==> src/rtl/conv_sched_pkg.sv <==
// conv_sched_pkg: shared constants for the convolution scheduler.
//   BYTE / HALF_WORD : legacy width constants kept for code still written against them.
//   S_*              : FSM state encoding (IDLE/RUN/DRAIN/DONE).
//   tap_flags_t      : per-tap flags carried down the strobe delay line.
package conv_sched_pkg;

  localparam int BYTE      = 8;
  localparam int HALF_WORD = 16;

  localparam logic [1:0] S_IDLE  = 2'd0;
  localparam logic [1:0] S_RUN   = 2'd1;
  localparam logic [1:0] S_DRAIN = 2'd2;
  localparam logic [1:0] S_DONE  = 2'd3;

  // first : first tap of a pixel (accumulator loads bias)
  // last  : last tap of a pixel (saturate, then write)
  // pad   : tap fell outside the image, datapath feeds zero
  // eol   : last tap of the whole layer
  typedef struct packed {
    logic first;
    logic last;
    logic pad;
    logic eol;
  } tap_flags_t;

endpackage

==> src/rtl/conv_sched_if.sv <==
// conv_sched_if: control/handshake and address bus of the convolution scheduler.
//   master (scheduler) : in  start, stall
//                        out busy, done, rd_en, pad, s_addr, w_addr, b_addr,
//                            mac_en, mac_first, mac_last, mac_pad, sat_en,
//                            wr_en, save_addr
//   slave  (datapath / memories / controller) : the mirror image.
interface conv_sched_if #(
  parameter int ADDR_W = 16
);
  logic              start;
  logic              stall;
  logic              busy;
  logic              done;
  logic              rd_en;
  logic              pad;
  logic [ADDR_W-1:0] s_addr;
  logic [ADDR_W-1:0] w_addr;
  logic [ADDR_W-1:0] b_addr;
  logic              mac_en;
  logic              mac_first;
  logic              mac_last;
  logic              mac_pad;
  logic              sat_en;
  logic              wr_en;
  logic [ADDR_W-1:0] save_addr;

  modport master (
    input  start, stall,
    output busy, done, rd_en, pad, s_addr, w_addr, b_addr,
           mac_en, mac_first, mac_last, mac_pad, sat_en, wr_en, save_addr
  );

  modport slave (
    output start, stall,
    input  busy, done, rd_en, pad, s_addr, w_addr, b_addr,
           mac_en, mac_first, mac_last, mac_pad, sat_en, wr_en, save_addr
  );
endinterface

==> src/rtl/conv_loop_nest.sv <==
// conv_loop_nest: six cascaded wrap counters walking a convolution.
//   clk, reset (sync, active-high)
//   adv   : advance one tap
//   ic, kc, kr, ocol, orow, oc : loop indices, innermost first
//   last  : every counter at its final value (last tap of the layer)
// All counters wrap back to zero after the last tap, so the next layer
// starts from tap 0 without an explicit clear.
module conv_loop_nest #(
  parameter int CNT_W      = 16,
  parameter int DIM_OUT    = 32,
  parameter int DIM_KERNEL = 5,
  parameter int DIM_CH     = 3,
  parameter int OUT_CH     = 32
) (
  input  logic             clk,
  input  logic             reset,
  input  logic             adv,
  output logic [CNT_W-1:0] ic,
  output logic [CNT_W-1:0] kc,
  output logic [CNT_W-1:0] kr,
  output logic [CNT_W-1:0] ocol,
  output logic [CNT_W-1:0] orow,
  output logic [CNT_W-1:0] oc,
  output logic             last
);
  localparam int NLOOP = 6;
  localparam int LIM [NLOOP] = '{DIM_CH, DIM_KERNEL, DIM_KERNEL, DIM_OUT, DIM_OUT, OUT_CH};

  logic [NLOOP-1:0][CNT_W-1:0] cnt_q, cnt_d;
  logic [NLOOP-1:0]            wrap;
  logic [NLOOP-1:0]            carry;

  assign carry[0] = adv;

  genvar i;
  generate
    for (i = 0; i < NLOOP; i++) begin : g_loop
      assign wrap[i]  = (cnt_q[i] == CNT_W'(LIM[i] - 1));
      assign cnt_d[i] = carry[i] ? (wrap[i] ? '0 : cnt_q[i] + CNT_W'(1)) : cnt_q[i];
      if (i < NLOOP - 1) begin : g_carry
        assign carry[i+1] = carry[i] & wrap[i];
      end
    end
  endgenerate

  always_ff @(posedge clk) begin
    if (reset) cnt_q <= '0;
    else       cnt_q <= cnt_d;
  end

  assign ic   = cnt_q[0];
  assign kc   = cnt_q[1];
  assign kr   = cnt_q[2];
  assign ocol = cnt_q[3];
  assign orow = cnt_q[4];
  assign oc   = cnt_q[5];
  assign last = &wrap;

endmodule

==> src/rtl/conv_sched.sv <==
// conv_sched: parametrised convolution scheduler.
//   clk, reset (sync, active-high)
//   bus (conv_sched_if.master):
//     start/stall in; busy/done handshake out;
//     rd_en, pad, s_addr, w_addr, b_addr : tap issue (cycle t)
//     mac_en, mac_first, mac_last, mac_pad : tap strobes at t+1
//     sat_en : last tap delayed PIPE_LAT after mac_en
//     wr_en, save_addr : one cycle after sat_en
// Loop order outer->inner: oc, orow, ocol, kr, kc, ic; one tap per
// non-stalled RUN cycle. stall freezes state, counters and the delay line
// and forces every strobe low.
module conv_sched
  import conv_sched_pkg::*;
#(
  parameter int DIM_IMG    = 32,
  parameter int DIM_CH     = 3,
  parameter int DIM_KERNEL = 5,
  parameter int OUT_CH     = 32,
  parameter int STRIDE     = 1,
  parameter int PADDING    = 2,
  parameter int PIPE_LAT   = 1,
  parameter int ADDR_W     = 16
) (
  input  logic          clk,
  input  logic          reset,
  conv_sched_if.master  bus
);
  localparam int DIM_OUT = (DIM_IMG + 2*PADDING - DIM_KERNEL) / STRIDE + 1;
  localparam int STAGES  = PIPE_LAT + 2;
  localparam int CW      = ADDR_W + 2;  // signed tap-coordinate width

  logic [1:0] state_q, state_d;
  logic       run, issue, last_tap, layer_end;

  logic [ADDR_W-1:0] ic, kc, kr, ocol, orow, oc;

  assign run   = ~bus.stall;
  assign issue = (state_q == S_RUN) & run;

  conv_loop_nest #(
    .CNT_W(ADDR_W), .DIM_OUT(DIM_OUT), .DIM_KERNEL(DIM_KERNEL),
    .DIM_CH(DIM_CH), .OUT_CH(OUT_CH)
  ) u_loop (
    .clk(clk), .reset(reset), .adv(issue),
    .ic(ic), .kc(kc), .kr(kr), .ocol(ocol), .orow(orow), .oc(oc),
    .last(last_tap)
  );

  // ---- tap address arithmetic ----
  logic signed [CW-1:0] row_s, col_s;
  logic        [CW-1:0] s_lin;
  logic    [ADDR_W-1:0] w_lin, sv_lin;
  logic                 pad_tap, first_tap, last_px;

  assign row_s = CW'(orow) * CW'(STRIDE) - CW'(PADDING) + CW'(kr);
  assign col_s = CW'(ocol) * CW'(STRIDE) - CW'(PADDING) + CW'(kc);

  // Negative coordinates show up as the sign bit; the upper-bound compare
  // only matters for non-negative values.
  assign pad_tap = row_s[CW-1] | col_s[CW-1] |
                   (row_s >= CW'(DIM_IMG)) | (col_s >= CW'(DIM_IMG));

  assign s_lin  = (row_s * CW'(DIM_IMG) + col_s) * CW'(DIM_CH) + CW'(ic);
  assign w_lin  = ((oc * ADDR_W'(DIM_KERNEL) + kr) * ADDR_W'(DIM_KERNEL) + kc)
                  * ADDR_W'(DIM_CH) + ic;
  assign sv_lin = (orow * ADDR_W'(DIM_OUT) + ocol) * ADDR_W'(OUT_CH) + oc;

  assign first_tap = (kr == '0) && (kc == '0) && (ic == '0);
  assign last_px   = (kr == ADDR_W'(DIM_KERNEL - 1)) && (kc == ADDR_W'(DIM_KERNEL - 1)) &&
                     (ic == ADDR_W'(DIM_CH - 1));

  assign bus.rd_en  = issue;
  assign bus.pad    = issue & pad_tap;
  assign bus.s_addr = (issue & ~pad_tap) ? s_lin[ADDR_W-1:0] : '0;
  assign bus.w_addr = issue ? w_lin : '0;
  assign bus.b_addr = issue ? oc : '0;

  // ---- strobe delay line: stage 0 = mac, PIPE_LAT = sat, STAGES-1 = write ----
  logic       [STAGES-1:0]             vld_pipe_q, vld_pipe_d;
  tap_flags_t [STAGES-1:0]             flg_pipe_q, flg_pipe_d;
  logic       [STAGES-1:0][ADDR_W-1:0] sav_pipe_q, sav_pipe_d;

  always_comb begin
    vld_pipe_d = vld_pipe_q;
    flg_pipe_d = flg_pipe_q;
    sav_pipe_d = sav_pipe_q;
    if (run) begin
      vld_pipe_d[0] = issue;
      flg_pipe_d[0] = '{first: first_tap, last: last_px, pad: pad_tap, eol: last_tap};
      sav_pipe_d[0] = sv_lin;
      for (int i = 1; i < STAGES; i++) begin
        vld_pipe_d[i] = vld_pipe_q[i-1];
        flg_pipe_d[i] = flg_pipe_q[i-1];
        sav_pipe_d[i] = sav_pipe_q[i-1];
      end
    end
  end

  assign bus.mac_en    = run & vld_pipe_q[0];
  assign bus.mac_first = bus.mac_en & flg_pipe_q[0].first;
  assign bus.mac_last  = bus.mac_en & flg_pipe_q[0].last;
  assign bus.mac_pad   = bus.mac_en & flg_pipe_q[0].pad;
  assign bus.sat_en    = run & vld_pipe_q[PIPE_LAT] & flg_pipe_q[PIPE_LAT].last;
  assign bus.wr_en     = run & vld_pipe_q[STAGES-1] & flg_pipe_q[STAGES-1].last;
  assign bus.save_addr = bus.wr_en ? sav_pipe_q[STAGES-1] : '0;

  // The final write of the layer carries the eol flag out of the line.
  assign layer_end = bus.wr_en & flg_pipe_q[STAGES-1].eol;

  // ---- FSM ----
  always_comb begin
    state_d = state_q;
    case (state_q)
      S_IDLE:  if (bus.start)       state_d = S_RUN;
      S_RUN:   if (issue & last_tap) state_d = S_DRAIN;
      S_DRAIN: if (layer_end)       state_d = S_DONE;
      S_DONE:  if (run)             state_d = S_IDLE;
      default:                      state_d = S_IDLE;
    endcase
  end

  assign bus.busy = (state_q != S_IDLE);
  assign bus.done = (state_q == S_DONE) & run;

  always_ff @(posedge clk) begin
    if (reset) begin
      state_q    <= S_IDLE;
      vld_pipe_q <= '0;
      flg_pipe_q <= '0;
      sav_pipe_q <= '0;
    end else begin
      state_q    <= state_d;
      vld_pipe_q <= vld_pipe_d;
      flg_pipe_q <= flg_pipe_d;
      sav_pipe_q <= sav_pipe_d;
    end
  end

  // Flags past the stage where they are consumed, and address bits above
  // ADDR_W, are intentionally dropped.
  logic unused_bits;
  assign unused_bits = ^{flg_pipe_q[STAGES-1].first, flg_pipe_q[STAGES-1].pad,
                         s_lin[CW-1:ADDR_W]};

endmodule

==> src/flat_wrapper.sv <==
// flat-port wrapper written by rule: the top's interface ports become plain ports
module conv_sched_flat import conv_sched_pkg::*;
#(
  parameter int DIM_IMG    = 32,
  parameter int DIM_CH     = 3,
  parameter int DIM_KERNEL = 5,
  parameter int OUT_CH     = 32,
  parameter int STRIDE     = 1,
  parameter int PADDING    = 2,
  parameter int PIPE_LAT   = 1,
  parameter int ADDR_W     = 16
)
  (clk, reset, bus_start, bus_stall, bus_busy, bus_done, bus_rd_en, bus_pad, bus_s_addr, bus_w_addr, bus_b_addr, bus_mac_en, bus_mac_first, bus_mac_last, bus_mac_pad, bus_sat_en, bus_wr_en, bus_save_addr);
  conv_sched_if #(.ADDR_W(ADDR_W)) bus_i ();
  input  logic clk;
  input  logic reset;
  input wire logic [$bits(bus_i.start)-1:0] bus_start;
  input wire logic [$bits(bus_i.stall)-1:0] bus_stall;
  output wire logic [$bits(bus_i.busy)-1:0] bus_busy;
  output wire logic [$bits(bus_i.done)-1:0] bus_done;
  output wire logic [$bits(bus_i.rd_en)-1:0] bus_rd_en;
  output wire logic [$bits(bus_i.pad)-1:0] bus_pad;
  output wire logic [$bits(bus_i.s_addr)-1:0] bus_s_addr;
  output wire logic [$bits(bus_i.w_addr)-1:0] bus_w_addr;
  output wire logic [$bits(bus_i.b_addr)-1:0] bus_b_addr;
  output wire logic [$bits(bus_i.mac_en)-1:0] bus_mac_en;
  output wire logic [$bits(bus_i.mac_first)-1:0] bus_mac_first;
  output wire logic [$bits(bus_i.mac_last)-1:0] bus_mac_last;
  output wire logic [$bits(bus_i.mac_pad)-1:0] bus_mac_pad;
  output wire logic [$bits(bus_i.sat_en)-1:0] bus_sat_en;
  output wire logic [$bits(bus_i.wr_en)-1:0] bus_wr_en;
  output wire logic [$bits(bus_i.save_addr)-1:0] bus_save_addr;
  assign bus_i.start = bus_start;
  assign bus_i.stall = bus_stall;
  assign bus_busy = bus_i.busy;
  assign bus_done = bus_i.done;
  assign bus_rd_en = bus_i.rd_en;
  assign bus_pad = bus_i.pad;
  assign bus_s_addr = bus_i.s_addr;
  assign bus_w_addr = bus_i.w_addr;
  assign bus_b_addr = bus_i.b_addr;
  assign bus_mac_en = bus_i.mac_en;
  assign bus_mac_first = bus_i.mac_first;
  assign bus_mac_last = bus_i.mac_last;
  assign bus_mac_pad = bus_i.mac_pad;
  assign bus_sat_en = bus_i.sat_en;
  assign bus_wr_en = bus_i.wr_en;
  assign bus_save_addr = bus_i.save_addr;
  conv_sched #(.DIM_IMG(DIM_IMG), .DIM_CH(DIM_CH), .DIM_KERNEL(DIM_KERNEL), .OUT_CH(OUT_CH), .STRIDE(STRIDE), .PADDING(PADDING), .PIPE_LAT(PIPE_LAT), .ADDR_W(ADDR_W)) u_core (.clk(clk), .reset(reset), .bus(bus_i));
endmodule
==> config.mk <==
export PLATFORM = ihp-sg13g2
export DESIGN_NAME = conv_sched_flat
export DESIGN_NICKNAME = d
export VERILOG_FILES = /design/src/rtl/conv_sched_pkg.sv /design/src/rtl/conv_sched_if.sv /design/src/rtl/conv_loop_nest.sv /design/src/rtl/conv_sched.sv /design/src/flat_wrapper.sv
export SDC_FILE = /design/constraint.sdc
export NUM_CORES = 1
export LEC_CHECK = 0
export ABC_CLOCK_PERIOD_IN_PS = 16300
export BUFFER_PORTS_ARGS = -buffer_cell sg13g2_buf_2
export CAP_MARGIN = 25
export CELL_PAD_IN_SITES_DETAIL_PLACEMENT = 0
export CELL_PAD_IN_SITES_GLOBAL_PLACEMENT = 1
export CORE_MARGIN = 20
export CORE_UTILIZATION = 53
export CTS_CLUSTER_SIZE = 7
export DETAILED_ROUTE_END_ITERATION = 10
export PLACE_DENSITY = 0.87
export SYNTH_ARGS = -nofsm -noshare
export SYNTH_HDL_FRONTEND = slang
export SYNTH_SLANG_ARGS = --single-unit
==> constraint.sdc <==
create_clock -name clk -period 16.3 [get_ports clk]
set_input_delay 2.445 -clock clk [delete_from_list [all_inputs] [get_ports clk]]
set_output_delay 2.445 -clock clk [all_outputs]
set_load 0.02 [all_outputs]
==> results of run 1 <==
logic make-up (layout without fill, tap and decap cells):
logic type	Yosys count	count (layout)	share of synthesized area, %
compound gates	571	571	16.4
xor+xnor	431	431	17.8
simple gates	1296	1296	31.9
other cells	1	157	0.0206
buf+inv	472	413	10.4
flops	157	157	21.8
mux	32	32	1.71
metrics by stage:
step / hold slack (ns) / util [%] / power, W / cells / instance area (um2)
2_1_floorplan: 0.278 / - / 0.000543 / 3116 / 36300
3_3_place_gp: 0.287 / 54.1 / 0.000549 / 3005 / 35300
3_5_place_dp: 0.292 / 54.1 / 0.000549 / 3005 / 35300
4_1_cts: 0.297 / 56.5 / 0.000995 / 3057 / 36800
5_1_grt: 0.311 / 56.5 / 0.00102 / 3057 / 36800
6_report: 0.299 / 56.5 / 0.000990 / 3057 / 36800
sequential cells by signal, summed over array words and instances (netlist names):
name,flops
u_core.u_loop.ic,16
u_core.u_loop.orow,16
u_core.sav_pipe_q,48
u_core.u_loop.kc,16
u_core.vld_pipe_q,3
u_core.state_q,2
u_core.u_loop.oc,16
u_core.u_loop.ocol,16
u_core.u_loop.kr,16
u_core.flg_pipe_q,8
worst max-delay path, delay by kind of cell, from the launching register on:
kind / cells / cell delay [ns]
AOI/OAI and AO/OA: 14 / 3.08
xor gates and xnor gates: 5 / 1.20
buffers and inverters: 2 / 0.32
DFF: 1 / 0.23
and+or+nand+nor: 7 / 1.19
metal layers:
layer	wire (um)	part of all wire, %	vias to the layer above	global-route usage (%)
Metal5	13	0.017	-	0
Metal4	4980	6.4	6	1.01
Metal3	34300	44	645	17.9
Metal2	38800	50	8789	27.4
Metal1	-	-	9951	-
cell usage in the layout, fill, tap and decap left out, types with 24 or more instances in the layout:
cell / Yosys / layout
sg13g2_a21o_1: 47 / 47
sg13g2_a21oi_1: 236 / 236
sg13g2_a221oi_1: 57 / 57
sg13g2_a22oi_1: 41 / 41
sg13g2_and2_1: 117 / 117
sg13g2_and3_1: 24 / 24
sg13g2_buf_1: 288 / 190
sg13g2_buf_2: 62 / 77
sg13g2_buf_8: 7 / 33
sg13g2_dfrbpq_1: 157 / 157
sg13g2_inv_1: 94 / 97
sg13g2_mux2_1: 31 / 31
sg13g2_nand2_1: 270 / 270
sg13g2_nand2b_1: 99 / 99
sg13g2_nand3_1: 96 / 96
sg13g2_nand4_1: 38 / 38
sg13g2_nor2_1: 352 / 352
sg13g2_nor2b_1: 36 / 36
sg13g2_nor3_1: 99 / 99
sg13g2_nor4_1: 54 / 54
sg13g2_o21ai_1: 185 / 185
sg13g2_or2_1: 44 / 44
sg13g2_tiehi: 1 / 157
sg13g2_xnor2_1: 335 / 335
sg13g2_xor2_1: 96 / 96
worst paths after layout:
check	from	to	cells after the start
setup / recovery	u_core.u_loop.ocol[0]	bus_s_addr[15]	28
hold / removal	u_core.sav_pipe_q[34]	u_core.sav_pipe_q[34]	2
setup reg to reg	u_core.u_loop.ocol[0]	u_core.flg_pipe_q[1]	26
hold reg to reg	u_core.sav_pipe_q[34]	u_core.sav_pipe_q[34]	2
report_power, final:
part           switching [W]   total, W  internal [W]
Clock               0.000152   0.000445      0.000292
Combinational      0.0000156  0.0000217    0.00000577
Sequential       0.000000614   0.000523      0.000522
cell type report:
class	count	share of cell area, %
flip-flops and latches	157	20.9
clock buffers	49	4.09
multi-input cells	2330	64.8
clock inverters	3	0.0444
repair buffers	267	5.65
tie cells	157	3.10
inverters	94	1.39
==> results.txt, run 1 <==
- Counting the buffers created by CTS gives 49.
- Summing all multi-input logic gate instances after layout gives 23,800 um2.
- Among all flip-flop cells after synthesis, the most frequent one is sg13g2_dfrbpq_1.
- Number of placed I/O pins: 78
- The smallest clock period supported by the final layout is computed as 8.83 ns.
- After detailed routing, the number of vias per cell comes to 6.34.
* Core outline area: 65,200 um2
* Overall routing resource usage: 11.3%
- Clock Latency Late Sink: 0.38 ns
- Area growth syn-to-layout: 4.48%
- Vias after detailed routing: 19,400
- In this run the power density over the cells is 26.9 nW/um2.
- The longest clock path from root to sink contains 3 buffers.
- The flow ran to the end, but the final reports show violations.
- Leading cell types by total area after synthesis: sg13g2_dfrbpq_1 22%, sg13g2_xnor2_1 14%, sg13g2_nor2_1 7.3%
- The congestion estimate from routability-driven global placement came to 0.529.
* Post-synthesis cell area: 35,200 um2
- The final-report max-slew violation count was 0.
- The worst setup path is launched from a flop.
- Detailed placement ended at an HPWL of 63,300 um.
- The checks that failed: fanout limit.
- Total of flip-flops plus latches after synthesis: 157
- Tap cell count: 0
- After floorplanning, the core was divided into 67 placement rows.
- The analysis attributes to cell leakage a power of 1920 nW.
- Effective utilization at floorplan: 54.0%
* Net count, final: 3,060
- Wirelength, routed: 78,100 um
- Max-cap violations in this run came to 0.
- Clock-pin slew was measured on the worst setup and hold paths at 0.03 ns.
* Routed Antenna Nets: 0
- The root buffer cell chosen for the clock tree is sg13g2_buf_8.
* Die area: 88,600 um2
- In this run the worst path has a maximum fanout of 8.
- Max-fanout violation count: 1
- # H-tree levels: 5
- Among the stages of the critical path, the cell type that occurs most often is sg13g2_a221oi_1.
- Most frequent cell after synthesis: sg13g2_nor2_1
- Reg area: 7690 um2
- For this run, the number of Yosys warnings is 1.
- Final Hold Viols: 0
* Hold Buf Count CTS: 0
* Normalized max-slew margin: 67.3%
* Synth cell types: 38
- The worst hold path belongs to the class flop to flop.
- The largest total area in the synthesized netlist belongs to sg13g2_dfrbpq_1.
* Post-route fraction of the period consumed by the critical path: 54.2%
- Number of global-route vias before repair: 18,600
- The largest individual stage delay along the critical path comes from the cell sg13g2_a221oi_1.
* Height of the die: 298 um
- Summed over all layers, the global routing overflow is 0.
- After the first detailed-routing iteration, the DRC count stood at 1,420.
- Post-synthesis area per instance: 11.9 um2
- Path type of the worst setup path: flop to primary output
* Synth top area share: 21.8%
* X dimension of the die: 298 um
- In the synthesized netlist, the number of instances is 2,960.
- The initial antenna violation count came to 0.
- STA puts the critical path data required time at 13.85 ns.
- Entering global routing, the biggest net connects 17 pins.
- Fill cells in the final layout number 3,806.
* Ratio of cells with drive above 1 in the final layout: 4.51%
- Sink count of the clock tree: 157
* Pin slew with the least headroom to its limit: 0.820 ns
- The worst register-to-register path has a setup slack of 11.19 ns.
- Max Clock Freq: 113 MHz
- Number of detailed-routing iterations run before antenna repair: 5
* RSZ-0062 raised after global routing: no
- Total Neg Setup Slack: 0 ns
* Worst slack at placement: 7.99 ns
- Type of element capturing the critical path: primary output
* Crit path DAT: 6.38 ns
* Register area share after synthesis: 21.8%
- In the routed design, unresolved DRC markers number 0.
- TritonCTS built the clock tree.
* Number of inserted diodes: 0
* Final count of negative-setup-slack endpoints: 0
- Largest stage delay, worst path: 0.42 ns
- IR analysis of the VDD net gives a maximum drop of 1.20 mV.
* Max Clock Skew: 0.0162 ns
- Counting instances in the post-synthesis netlist gives the leading cell types as 352 x sg13g2_nor2_1, 335 x sg13g2_xnor2_1, 288 x sg13g2_buf_1.
- Post-CTS repair changed the size of 0 cells.
* Number of buffers inserted to repair setup after CTS: 0
- Once routing completed, OpenROAD measured the worst setup slack at 7.47 ns.
- The first global-routing pass estimated 121,000 um of wire.
- After detailed routing, the average wire length per cell comes to 25.6 um.
- Port buffering added 77 buffers.
No activity file was read; power rests on OpenSTA's default activity.
==> inputs of run 2 (changes only) <==
Settings changed: ABC_CLOCK_PERIOD_IN_PS 16300 to 8940, CORE_UTILIZATION 53 to 50, PLACE_DENSITY 0.87 to 0.82.
Clock period 16.3 ns to 8.94 ns, I/O delays scaled along.
==> run 2 against run 1 <==
Effect of this change:
- the run still ends with fanout limit unresolved
- global-route usage decreased by 1.0 points
- critical path type unchanged
- largest power group unchanged
- largest cell class unchanged
- count of clock-buffer cells in the layout stayed put
- register-to-register slack worse by 7.9 ns
- clock power rose by 79%
==> results.txt, run 2 (synthesis gave the netlist of run 1 again) <==
- Pin slew with the least headroom to its limit: 1.02 ns (+0.202 ns)
- The total global routing overflow is 0 (unchanged).
- The static power due to leakage came to 2150 nW (+12%).
* Clock transition at the registers of the reported paths: 0.03 ns (about the same)
- Violated checks: fanout limit
- CP Launch Type: flop
- Dividing the final minimum period by the clock period gives 88.9%.
- DP Wirelength: 60,600 um (-4.2%)
- Crit path time final: 7.95 ns
- The cell family contributing the most delay on the critical path is simple AND/OR/NAND/NOR gates.
- Internal: 0.00150 W (+82%)
- X dimension of the die: 305 um (+2.6%)
- The largest stage delay on the critical path came to 0.83 ns (+0.41 ns).
* Wirelength, routed: 74,300 um (-4.9%)
- Core outline area: 69,100 um2 (+6.1%)
* Ratio of cells with drive above 1 in the final layout: 4.52% (+0.0059 points)
- Final Hold Viols: 0 (unchanged)
* Design Area, Final: 36,800 um2 (about the same)
- The number of gates resized after CTS was 0 (unchanged).
* Area growth syn-to-layout: 4.40% (about the same)
* Maximum fanout along the worst path: 8 (unchanged)
- Routed Antenna Nets: 0 (unchanged)
- Effective utilization at floorplan: 50.9% (-3.1 points)
- Clock network fraction of design power: 44.5% (-0.5 points)
* Register with the most flip-flops: u_core.sav_pipe_q
- The pin count of the biggest net entering global routing came to 17 (unchanged).
- The via-per-instance ratio came to 6.32 (-0.43%).
* Result of the run: finished with violations
- Top library cells by usage in the layout, fill and taps aside: 352 x sg13g2_nor2_1, 335 x sg13g2_xnor2_1, 270 x sg13g2_nand2_1
* TritonCTS clock tree: built
- The post-CTS setup buffer count is 0 (unchanged).
- Dpl cells: 3,001 (-0.13%)
* Routed wirelength normalized by instance count: 24.3 um (-4.8%)
- Net count, final: 3,056 (-0.13%)
- The global-route wire length before repair is 118,000 um (-2.9%).
* Max reg flops: 48 (unchanged)
* Non-filler instance count after layout: 3,053 (-0.13%)
- Sw power: 0.000288 W (+72%)
- The number of hold buffers added after CTS is 0 (unchanged).
- RSZ-0062 raised after global routing: no
- In this design, the critical path's most frequently occurring cell is sg13g2_o21ai_1.
- The cell area reported after detailed placement was 35,200 um2 (about the same).
- Vias after detailed routing: 19,300 (-0.56%)
* Final Wtd Congestion: 0.494 (-6.7%)
- The smallest hold slack is 0.296 ns (-0.00298 ns).
* Overall routing resource usage: 10.3% (-1.0 points)
- The part of the total power dissipated in sequential elements is 53.4% (+0.6 points).
* Number of inserted diodes: 0 (unchanged)
- The power share of the combinational group came to 2.1% (about the same).
- Height of the die: 305 um (+2.6%)
- Count of unresolved DRC violations after routing: 0 (unchanged)
- The worst setup path is of the flop to primary output kind.
* Kind of path behind the tightest hold check: flop to flop
- Derived from the worst setup path, the maximum achievable clock frequency is 126 MHz.
* Initial antenna violation count: 0 (unchanged)
- The number of placement rows came to 69 (+3.0%).
* Final core utilization: 53.2% (-3.3 points)
- Number of design-rule violations left by the first detailed-router iteration: 1,179 (-17%)
- Type of element capturing the critical path: primary output
- Crit path DAT: 6.61 ns (+0.23 ns)
* Sink count of the clock tree: 157 (unchanged)
- The insertion delay to the later sink of the worst-skew pair came to 0.38 ns (about the same).
* Max Clock Skew: 0.0100 ns (-0.00617 ns)
* Required time worst endpoint: 7.60 ns (-6.25 ns)
- Max cap viols: 0 (unchanged)
* Tap cell count: 0 (unchanged)
- The power per unit of standard cell area is 48.6 nW/um2 (+81%).
- Slowest library cell on the worst path: sg13g2_nor4_1
- Sw Share: 16.1% (-0.82 points)
- The overall die area was 93,200 um2 (+5.2%).
- The number of max-fanout violations in the final report came to 1 (unchanged).
- # H-tree levels: 5 (unchanged)
* Final count of negative-setup-slack endpoints: 0 (unchanged)
- Worst vdd ir: 1.72 mV (+44%)
- TritonCTS buffer count: 49 (unchanged)
- Library cell used as clock root buffer: sg13g2_buf_8
- The number of buffers on the longest clock path was 3 (unchanged).
- The final-report max-slew violation count came to 0 (unchanged).
- Number of detailed-routing iterations run before antenna repair: 5 (unchanged)
- The number of buffer cells added on primary ports came to 77 (unchanged).
- Number of placed I/O pins: 78 (unchanged)
* Number of buffer and inverter instances along the worst setup path: 4 (+2)
- Total Neg Setup Slack: 0 ns (unchanged)
- Most frequent standard cell in the layout excluding fill and tap cells: sg13g2_nor2_1
* Normalized max-slew margin: 59.2% (-8.1 points)
- The via count of the first global-routing pass came to 18,400 (-1.1%).
-- run 2: final cells by class --
| cell class | count | area (um2) |
|---|---|---|
| clock buffer | 49 | 1500 |
| clock inverter | 3 | 16.3 |
| fill | 4205 | 32400 |
| inverter | 94 | 512 |
| multi-input combinational | 2330 | 23800 |
| sequential | 157 | 7690 |
| tie | 157 | 1140 |
| timing repair buffer | 263 | 2050 |
-- run 2: tightest hold or removal path, delay by kind of cell, from the launching register on --
family / cells / cell delay, ns
DFF: 1 / 0.17
and+or+nand+nor: 1 / 0.04
AOI/OAI and AO/OA: 1 / 0.05
-- run 2: final timing paths --
kind | startpoint | end | slack, ns | cells past startpoint
max reg2reg | u_core.u_loop.ocol[2] | u_core.flg_pipe_q[1] | 3.34 | 26
min reg2reg | u_core.sav_pipe_q[19] | u_core.sav_pipe_q[19] | 0.30 | 2
max | u_core.u_loop.ocol[2] | bus_s_addr[11] | 0.99 | 28
min | u_core.sav_pipe_q[19] | u_core.sav_pipe_q[19] | 0.30 | 2
-- run 2: power by group through the flow --
| stage | sequential [W] | clock (W) | combinational [W] |
|---|---|---|---|
| floorplan | 0.000962 | 0 | 0.0000274 |
| global placement | 0.000962 | 0 | 0.0000362 |
| detailed placement | 0.000962 | 0 | 0.0000365 |
| CTS | 0.000954 | 0.000802 | 0.0000366 |
| global route | 0.000953 | 0.000836 | 0.0000422 |
| finish | 0.000954 | 0.000795 | 0.0000372 |
-- run 2: metal layers --
layer / vias up / wire length, um / track usage (%)
Metal5: - / 36 / 0
Metal3: 595 / 31500 / 15.6
Metal1: 9943 / - / -
Metal2: 8734 / 39600 / 26.4
Metal4: 10 / 3150 / 0.178
-- run 2: through the flow --
| stage | worst slack [ns] | total power [W] |
|---|---|---|
| finish | 0.994 | 0.00179 |
| global route | 0.285 | 0.00183 |
| CTS | 0.764 | 0.00179 |
| detailed placement | 1.18 | 0.000999 |
| global placement | 1.25 | 0.000999 |
| floorplan | 3.06 | 0.000989 |
==> inputs of run 3 (changes only) <==
Settings changed: CAP_MARGIN 25 to 10, CORE_ASPECT_RATIO set to 1.75.
==> run 3 against run 2 <==
Effect of this change:
- the run still ends with fanout limit unresolved
- sequential cell count unchanged
- highest routed layer unchanged
- register-to-register slack better by 0.33 ns
- setup slack worse by 0.0050 ns
- critical path depth up 3
- count of clock-buffer cells in the layout unchanged
- sequential share of layout area down 0.41 points
- power up 18%
- combinational power up 5%
- die area up 0.90%
==> results.txt, run 3 (synthesis gave the netlist of run 1 again) <==
* Result of the run: finished with violations
- The final reports fail on fanout limit.
- The total via count in the routed design is 19,800 (+2.7%).
* Overall routing resource usage: 11.4% (+1.1 points)
- The placeable core region is 69,600 um2 (+0.72%).
* Fill count: 4,242 (+0.88%)
- Hold Buf Count CTS: 0 (unchanged)
- Maximum fanout along the worst path: 8 (unchanged)
- DP Wirelength: 67,700 um (+12%)
- The layout cell share with drive strength beyond 1 is 4.52% (about the same).
- The worst setup path is captured at a primary output.
- Top library cells by usage in the layout, fill and taps aside: 352 x sg13g2_nor2_1, 335 x sg13g2_xnor2_1, 270 x sg13g2_nand2_1
- The number of nets in the layout came to 3,057 (+0.033%).
- The total global routing overflow came to 0 (unchanged).
* Path type of the worst setup path: flop to primary output
- TritonCTS built the clock tree.
- # H-tree levels: 5 (unchanged)
* Total Neg Setup Slack: 0 ns (unchanged)
- The final estimated routing congestion in global placement came to 0.536 (+8.4%).
- Max Clock Skew: 0.0164 ns (+0.00640 ns)
- Register with the most flip-flops: u_core.sav_pipe_q
- The peak supply drop came to 14.7 mV (+760%).
- TritonCTS buffer count: 49 (unchanged)
- The post-route clock period utilization came to 88.9% (about the same).
- Number of instances resized during post-cts repair: 0 (unchanged)
* Max reg flops: 48 (unchanged)
- Global-route wire length before repair: 127,000 um (+7.7%)
- The overall die area was 94,100 um2 (+0.90%).
- The total wire length after detailed routing is 82,100 um (+10%).
* Final Hold Viols: 0 (unchanged)
* Max Clock Freq: 126 MHz (about the same)
- Setup repair after global routing left no endpoint under its margin.
* Global Route Metal2 Usage: 32.3% (+5.9 points)
* Kind of path behind the tightest hold check: flop to flop
- The starting DRC count in detailed routing came to 1,468 (+25%).
- The die outline height came to 391 um (+28%).
- The die outline width is 241 um (-21%).
* Number of inserted diodes: 0 (unchanged)
* Max-fanout violation count: 1 (unchanged)
- Largest stage delay, worst path: 0.48 ns (-0.35 ns)
* Area growth syn-to-layout: 6.46%
- The insertion delay to the later sink of the worst-skew pair came to 0.30 ns (-0.08 ns).
- Dpl cells: 3,002 (+0.033%)
- The initial antenna violation count came to 0 (unchanged).
* Number of placed I/O pins: 78 (unchanged)
- Most congested layer reported by global routing: Metal2
* Crit path DAT: 6.61 ns (about the same)
- The Metal4 global-route usage was 1.63% (+1.5 points).
- Normalized max-slew margin: 67.9% (+8.7 points)
* Count of unresolved DRC violations after routing: 0 (unchanged)
- Reg area: 7690 um2 (unchanged)
- The worst setup path is launched from a flop.
- In this run the clock root is driven by a sg13g2_buf_16.
- Area used by multi-input combinational logic: 23,800 um2 (unchanged)
- Slowest library cell on the worst path: sg13g2_nor4_1
- Tap cell count: 0 (unchanged)
- Vias per inst: 6.48 (+2.6%)
- The clock period minus final worst setup slack was 7.95 ns (+0.00500 ns).
- GRT Metal3 Usage: 13.8% (-1.8 points)
* Routed Antenna Nets: 0 (unchanged)
- The measured slew at the worst slew-check pin was 0.805 ns (-0.217 ns).
* Number of buffers inserted to repair setup after CTS: 0 (unchanged)
- The final-report max-slew violation count is 0 (unchanged).
- Power per cell area: 56.1 nW/um2 (+15%)
- The max-capacitance violation count is 0 (unchanged).
* IO buf count: 77 (unchanged)
- Sink count of the clock tree: 157 (unchanged)
- The static power due to leakage is 2150 nW (about the same).
- The register clock-pin slew on the reported worst setup and hold paths was 0.02 ns (about the same).
- Routed wirelength normalized by instance count: 26.9 um (+10%)
- The number of placement rows is 92 (+33%).
* Effective utilization at floorplan: 50.6% (-0.37 points)
- Final count of negative-setup-slack endpoints: 0 (unchanged)
* Most frequent standard cell in the layout excluding fill and tap cells: sg13g2_nor2_1
- The final non-filler cell total was 3,054 (+0.033%).
* Maximum number of pins on one net before global-route repair: 17 (unchanged)
- The number of buffers on the longest clock path was 3 (unchanged).
- The first-pass iteration count of the detailed router is 5 (unchanged).
- The via count of the first global-routing pass came to 18,300 (-0.42%).
- Required time worst endpoint: 7.60 ns (about the same)
- Crit path top cell by count: sg13g2_buf_1
run 3: cell types whose count changed in the layout (fill, tap and decap cells not counted), sizes merged:
cell  previous run  this run
buf            312       313
run 3: final cells by class:
class	instances	share of cell area, %
inverters	94	1.37
repair buffers	264	5.48
clock buffers	49	5.93
tie cells	157	3.04
multi-input cells	2330	63.6
flip-flops and latches	157	20.5
clock inverters	3	0.0436
run 3: critical path: cells and delay by family, from the launching register on:
| family | cells | cell delay [ns] |
|---|---|---|
| DFF | 1 | 0.26 |
| AOI/OAI and AO/OA | 10 | 1.49 |
| and+or+nand+nor | 12 | 2.37 |
| buffers and inverters | 5 | 0.97 |
| xor gates and xnor gates | 4 | 1.22 |
run 3: per-layer routing:
metal / vias to the layer above / wire (um) / share of wire, %
Metal1: 9946 / - / -
Metal2: 9015 / 45400 / 55
Metal3: 831 / 28700 / 35
Metal4: 4 / 8020 / 9.8
Metal5: - / 3 / 0.0037
run 3: worst paths after layout:
| path | slack, ns | end | startpoint | depth (start not counted) |
|---|---|---|---|---|
| worst max-delay path | 0.99 | bus_w_addr[15] | u_core.u_loop.oc[0] | 31 |
| worst min-delay path | 0.30 | u_core.sav_pipe_q[2] | u_core.sav_pipe_q[2] | 2 |
| worst max register to register | 3.67 | u_core.flg_pipe_q[1] | u_core.u_loop.ocol[2] | 26 |
| worst min register to register | 0.30 | u_core.sav_pipe_q[2] | u_core.sav_pipe_q[2] | 2 |
run 3: report_power, final:
| group | switching, W | internal, W |
|---|---|---|
| Sequential | 0.000000908 | 0.000955 |
| Clock | 0.000312 | 0.000795 |
| Combinational | 0.0000280 | 0.0000106 |
| Total | 0.000341 | 0.00176 |
run 3: per-stage QoR:
step | area (um2) | util [%] | hold WS [ns] | setup slack [ns] | power [W]
finish | 37500 | 53.8 | 0.296 | 0.989 | 0.00210
global route | 37500 | 53.8 | 0.289 | 0.452 | 0.00215
CTS | 37500 | 53.8 | 0.248 | 1.09 | 0.00211
detailed placement | 35200 | 50.6 | 0.293 | 1.44 | 0.00100
global placement | 35200 | 50.6 | 0.290 | 1.64 | 0.00100
floorplan | 36300 | - | 0.278 | 3.06 | 0.000989
